**config.mk**
```make
export PLATFORM = asap7
export DESIGN_NAME = accum_warp_looper_bank_issue
export DESIGN_NICKNAME = d
export VERILOG_FILES = /design/src/rtl/accum_warp_looper_bank_issue.sv
export SDC_FILE = /design/constraint.sdc
export NUM_CORES = 1
export LEC_CHECK = 0
export BUFFER_PORTS_ARGS = -buffer_cell BUFx2_ASAP7_75t_R
export CAP_MARGIN = 20
export CORE_MARGIN = 1.5
export CORE_UTILIZATION = 49
export CORNER = BC
export CTS_CLUSTER_SIZE = 8
export DETAILED_ROUTE_END_ITERATION = 10
export GPL_TIMING_DRIVEN = 0
export PLACE_DENSITY = 0.77
export SLEW_MARGIN = 20
export SYNTH_ARGS = -nofsm -noshare
export SYNTH_HDL_FRONTEND = slang
export SYNTH_SLANG_ARGS = --single-unit
```
**constraint.sdc**
```tcl
# times in ps, capacitances in fF
create_clock -name i_clk -period 280 [get_ports i_clk]
set_clock_uncertainty 20 [all_clocks]
set_input_delay 70 -clock i_clk [delete_from_list [all_inputs] [get_ports i_clk]]
set_output_delay 70 -clock i_clk [all_outputs]
set_load 1 [all_outputs]
```
**src/rtl/accum_warp_looper_bank_issue.sv**
```systemverilog
// Bank-conflict issue stage for one vector bundle.
// A bundle of VSIZE lane addresses is latched. It is then issued as one or more
// bank beats. In each beat, every SRAM bank serves the lowest-index lane that is
// still pending and maps to that bank. The bundle finishes when no lanes remain.
// A new bundle may be accepted in the same cycle that the last beat is acked, so
// dst_rdy shows no bubble between bundles.
module accum_warp_looper_bank_issue #(
  parameter int N_CFG = 16,
  parameter int ABW   = 16,
  parameter int VSIZE = 4,
  localparam int NBANK   = VSIZE,
  localparam int BBW     = $clog2(NBANK),
  localparam int NCFG_BW = $clog2(N_CFG + 1),
  localparam int LBW     = $clog2(VSIZE),
  localparam int RBW     = ABW - BBW
) (
  input  logic                   i_clk,
  input  logic                   i_rst,
  input  logic                   src_rdy,
  output logic                   src_ack,
  input  logic [NCFG_BW-1:0]     i_id,
  input  logic [ABW*VSIZE-1:0]   i_address,
  input  logic [VSIZE-1:0]       i_valid,
  input  logic                   i_retire,
  input  logic                   i_fin_dval,
  output logic                   dst_rdy,
  input  logic                   dst_ack,
  output logic [NCFG_BW-1:0]     o_id,
  output logic [RBW*NBANK-1:0]   o_bank_addr,
  output logic [LBW*NBANK-1:0]   o_bank_lane,
  output logic [NBANK-1:0]       o_bank_valid,
  output logic                   o_last,
  output logic                   o_retire,
  output logic                   fin_dval
);

  typedef enum logic {
    IDLE = 1'b0,
    BUSY = 1'b1
  } state_t;

  // Bundle register and the lanes still waiting to be issued
  state_t               state_reg,   state_next;
  logic [VSIZE-1:0]     pending_reg, pending_next;
  logic [NCFG_BW-1:0]   id_reg,      id_next;
  logic                 retire_reg,  retire_next;
  logic                 fin_reg,     fin_next;
  logic [ABW-1:0]       addr_reg  [VSIZE];
  logic [ABW-1:0]       addr_next [VSIZE];

  // Per-lane decode of the latched addresses
  logic [BBW-1:0]       lane_bank [VSIZE];
  logic [RBW-1:0]       lane_row  [VSIZE];

  // Lanes picked for the beat currently on the outputs
  logic [VSIZE-1:0]     sel_mask;
  logic [VSIZE-1:0]     remain_mask;
  logic                 busy;
  logic                 last_beat;
  logic                 load;

  assign busy = (state_reg == BUSY);

  // Lane decode and selection. A pending lane is issued this beat only when no
  // lower-index pending lane targets the same bank. That rule gives each bank at
  // most one lane per beat and keeps the lowest index first.
  genvar gi, gj;
  generate
    for (gi = 0; gi < VSIZE; gi++) begin : g_lane
      logic [VSIZE-1:0] conflict;

      assign lane_bank[gi] = addr_reg[gi][BBW-1:0];
      assign lane_row[gi]  = addr_reg[gi][ABW-1:BBW];

      for (gj = 0; gj < VSIZE; gj++) begin : g_cmp
        if (gj < gi) begin : g_lower
          assign conflict[gj] = pending_reg[gj] && (lane_bank[gj] == lane_bank[gi]);
        end else begin : g_upper
          assign conflict[gj] = 1'b0;
        end
      end

      assign sel_mask[gi] = pending_reg[gi] && !(|conflict);
    end
  endgenerate

  assign remain_mask = pending_reg & ~sel_mask;
  assign last_beat   = busy && (remain_mask == '0);

  // Per-bank output mux. The selection guarantees at most one hit per bank, so
  // OR-reducing the hit lanes gives that lane's index and row. A bank with no
  // hit drives zeros.
  generate
    for (gi = 0; gi < NBANK; gi++) begin : g_bank
      logic [VSIZE-1:0] hit;
      logic [LBW-1:0]   lane_sel;
      logic [RBW-1:0]   row_sel;

      for (gj = 0; gj < VSIZE; gj++) begin : g_hit
        assign hit[gj] = sel_mask[gj] && (lane_bank[gj] == BBW'(gi));
      end

      // Fold the single hit lane into its index and row
      always_comb begin
        lane_sel = '0;
        row_sel  = '0;
        for (int l = 0; l < VSIZE; l++) begin
          if (hit[l]) begin
            lane_sel = lane_sel | LBW'(l);
            row_sel  = row_sel | lane_row[l];
          end
        end
      end

      assign o_bank_valid[gi]              = |hit;
      assign o_bank_lane[gi*LBW +: LBW]    = lane_sel;
      assign o_bank_addr[gi*RBW +: RBW]    = row_sel;
    end
  endgenerate

  // Beat outputs depend only on registered state. The handshake outputs are
  // forced low while reset is asserted, so a bundle that is being discarded
  // cannot complete.
  assign dst_rdy  = busy;
  assign o_id     = id_reg;
  assign o_last   = last_beat;
  assign o_retire = retire_reg && last_beat;
  assign src_ack  = !i_rst && src_rdy && (!busy || (dst_ack && last_beat));
  assign fin_dval = !i_rst && dst_ack && last_beat && fin_reg;
  assign load     = src_ack;

  // Next-state: load a new bundle, retire issued lanes on an ack, or hold
  always_comb begin
    state_next   = state_reg;
    pending_next = pending_reg;
    id_next      = id_reg;
    retire_next  = retire_reg;
    fin_next     = fin_reg;
    for (int i = 0; i < VSIZE; i++) begin
      addr_next[i] = addr_reg[i];
    end

    if (load) begin
      state_next   = BUSY;
      pending_next = i_valid;
      id_next      = i_id;
      retire_next  = i_retire;
      fin_next     = i_fin_dval;
      for (int i = 0; i < VSIZE; i++) begin
        addr_next[i] = i_address[i*ABW +: ABW];
      end
    end else if (busy && dst_ack) begin
      pending_next = remain_mask;
      if (last_beat) begin
        state_next = IDLE;
      end
    end
  end

  // State register; reset drops any bundle in flight
  always_ff @(posedge i_clk) begin
    if (i_rst) begin
      state_reg   <= IDLE;
      pending_reg <= '0;
      id_reg      <= '0;
      retire_reg  <= 1'b0;
      fin_reg     <= 1'b0;
      for (int i = 0; i < VSIZE; i++) begin
        addr_reg[i] <= '0;
      end
    end else begin
      state_reg   <= state_next;
      pending_reg <= pending_next;
      id_reg      <= id_next;
      retire_reg  <= retire_next;
      fin_reg     <= fin_next;
      for (int i = 0; i < VSIZE; i++) begin
        addr_reg[i] <= addr_next[i];
      end
    end
  end

endmodule

```
==> results.py <==
metrics = {
    "global_routing": {
        "use_m2": 0.255,
        "grt_util_m3": 0.205,
        "grt_start_max_net_pins": 14,
        "grt_pass1_vias": 5859,
        "use_m4": 0.0390,
        "grt_pass1_wl_mm": 3.19,
        "top_usage_layer": "M2",
        "track_usage": 0.112,
        "overflow": 0,
    },
    "routing": {
        "viasPerCell": 7.90,
        "wl_m4_microns": 287,
        "drtAntennaViolNets": 0,
        "m3_length_microns": 996,
        "vias": 6608,
        "wire_per_inst_microns": 2.64,
        "drt_pass1_iterations": 4,
        "first_iter_violations": 164,
        "routed_wl_mm": 2.21,
        "wl_m2_microns": 785,
        "drc_errors": 0,
    },
    "run_status": {
        "status": "complete, but fails checks",
        "violations": "setup timing",
    },
    "setup_path": {
        "endpoint_kind": "primary output",
        "crit_start": "addr_reg[0][0]$_SDFFE_PP0P_",
        "worst-setup-path-type": "reg -> out",
        "worstPathMaxFanout": 8,
        "required_ps": 190,
        "startpoint_type": "register",
        "critical_path_arrival_ps": 270,
        "r2r_start": "addr_reg[0][0]$_SDFFE_PP0P_",
    },
    "yosys": {
        "ys_types": 27,
        "netlist.area_leader.share": 0.304,
        "synth-seq-area-share": 0.304,
        "synth_fp_nets": 600,
        "netlist_instances": 521,
        "ys_ff_latch": 76,
        "synth_top_cells_by_area": "DFFHQNx1 30%, NOR3x1 15%, OA222x2 13%",
        "syn_area_per_cell_sq_um": 0.140,
        "yosys_warnings": 1,
        "syn_area_sq_um": 72.8,
        "yosys.area.top_type": "DFFHQNx1",
    },
    "power_and_ir_drop": {
        "internal-power_uw": 795,
        "p_seq_frac": 0.420,
        "cellLeakagePower_uw": 0.0734,
        "power_switching_uw": 348,
        "switching_share": 0.304,
        "pwr-share-comb": 0.270,
        "p_per_area_nw_per_um2": 11500,
        "ir_worst_vdd_mv": 3.81,
        "clockPowerShare": 0.310,
    },
    "min_path": {
        "hold_class": "in -> reg",
        "worstHoldStart": "i_address[45]",
    },
    "flow_run": {
        "cap_violations": 0,
    },
    "finish": {
        "area_growth_pct": 36.9,
        "n_antenna_cell": 0,
        "fin_nets": 822,
        "final_cell_mix": "124 x BUFx2, 121 x BUFx3, 76 x DFFHQNx1",
        "layout_commonest_cell": "BUFx2",
        "nFillCells": 696,
        "drive_above_1_share": 0.551,
        "final_util": 0.690,
        "largest_register_ffs": 64,
    },
    "clocking": {
        "clk_path_buf_depth": 2,
        "clock_latency_ps": 48,
        "cts_hold_buffers": 0,
        "tritoncts.num_buffers": 9,
        "path_clk_slew_ps": 20,
        "root_buffer": "BUFx4",
        "cts_tree": "done",
        "htree_levels": 3,
        "clock_sinks": 76,
    },
    "floorplanning": {
        "rows": 44,
        "die_h_microns": 15.2,
        "die_w_microns": 15.2,
        "dieArea_sq_um": 231,
        "start_util": 0.504,
        "core_area_sq_um": 144,
        "io_pins": 157,
    },
    "timing": {
        "setup_ws_ps": -79.7,
        "hold_violations": 0,
        "rsz0062_at_grt": "true",
        "finalCritPeriodShare": 1.28,
        "slew_viol_final": 0,
        "timing.hold.ws_ps": 12.2,
        "worst_slew_pin_slew_ps": 53.5,
        "fmax_mhz": 2780,
        "setup_viol": 72,
        "period_needed_ps": 360,
        "slew_headroom": 0.833,
    },
    "placed_design": {
        "dp_hpwl_mm": 1.64,
        "place_congestion": 0.576,
        "portBuffers": 155,
    },
}
## cell families (layout without fill, tap and decap cells)
logic type	after synthesis	count (layout)	synth area share
AO/OA/AOI/OAI	191	191	0.322
AND/OR/NAND/NOR	137	137	0.245
buffers and inverters	105	332	0.102
flip-flops	76	76	0.304
XOR/XNOR	12	12	0.0264
## final timing paths
| kind | slack [ps] | cells after the start | endpoint |
|---|---|---|---|
| worst max-delay path | -80 | 10 | o_bank_addr[3] |
| worst min-delay path | 12 | 2 | addr_reg[2][13]$_SDFFE_PP0P_ |
| worst max register to register | 5 | 12 | addr_reg[2][9]$_SDFFE_PP0P_ |
| worst min register to register | 29 | 2 | o_id[0]$_SDFFE_PP0P_ |
## timing repair
item / in CTS / in global routing
resized for setup: 96 / 45
cloned: 4 / 3
pin swaps: 43 / 23
endpoints found under the setup margin: 72 / 72
setup buffers: 28 / 23
## synth_stat cells
master    number
AO21x2         1
OR2x2          3
AND3x1         8
AO221x1        1
BUFx4f         1
AND2x2         8
XOR2x2        12
NOR2x1         4
AO21x1        72
DFFHQNx1      76
BUFx3         27
AO32x1         1
NAND2x2        1
BUFx6f         1
BUFx2         50
OR3x1         11
OA211x2        1
NAND3x1        8
NOR3x1        69
OA222x2       56
INVx3          1
AND4x1         4
AOI21x1        3
OAI21x1       56
INVx1         25
NAND2x1       13
OR4x1          8
## metal layers
| layer | part of all wire | vias to the layer above |
|---|---|---|
| M7 | 0 | - |
| M4 | 0.13 | 122 |
| M1 | - | 2383 |
| M2 | 0.36 | 3452 |
| M3 | 0.45 | 651 |
| M6 | 0 | 0 |
| M5 | 0.064 | 0 |
## worst max-delay path, cell delays in order (launching register included)
cell and delay [ps]:
DFFHQNx1 38, BUFx3 18, XOR2x2 27, OR3x1 12, AND4x2 31, NAND2x1 11
OR2x2 19, BUFx6f 15, BUFx12f 16, OAI21x1 11, BUFx3 15
## metrics by stage
stage                     total power, uW  TNS [ps]  std cells  worst slack (ps)  instance area, sq um
after global routing                 1170     -5686        836             -85.0                  99.7
after CTS                            1120     -5262        811             -81.1                  96.1
after floorplan                       691      -146        521             -7.16                  74.8
final                                1140     -5239        836             -79.7                  99.7
after detailed placement              759     -1634        764             -38.8                  88.6
after global placement                754     -1573        764             -38.1                  88.6
## power groups by stage
stage	sequential (uW)	clock (uW)	combinational (uW)
after floorplan	488	0	203
after global placement	493	0	262
after detailed placement	494	0	265
after CTS	479	354	287
after global routing	481	366	318
final	480	355	309
## area by class of cell
type | instances | area [sq um] | area share
Inverter | 26 | 1.21 | 0.0121
Clock inverter | 3 | 0.262 | 0.00263
Buffer | 77 | 7.84 | 0.0787
Clock buffer | 13 | 1.98 | 0.0199
Multi-Input combinational cell | 340 | 44.8 | 0.450
Sequential cell | 76 | 22.2 | 0.222
Tap cell | 88 | 2.57 | 0.0257
Timing Repair Buffer | 213 | 18.8 | 0.189
Note: power is estimated with default switching activity, not from simulation.
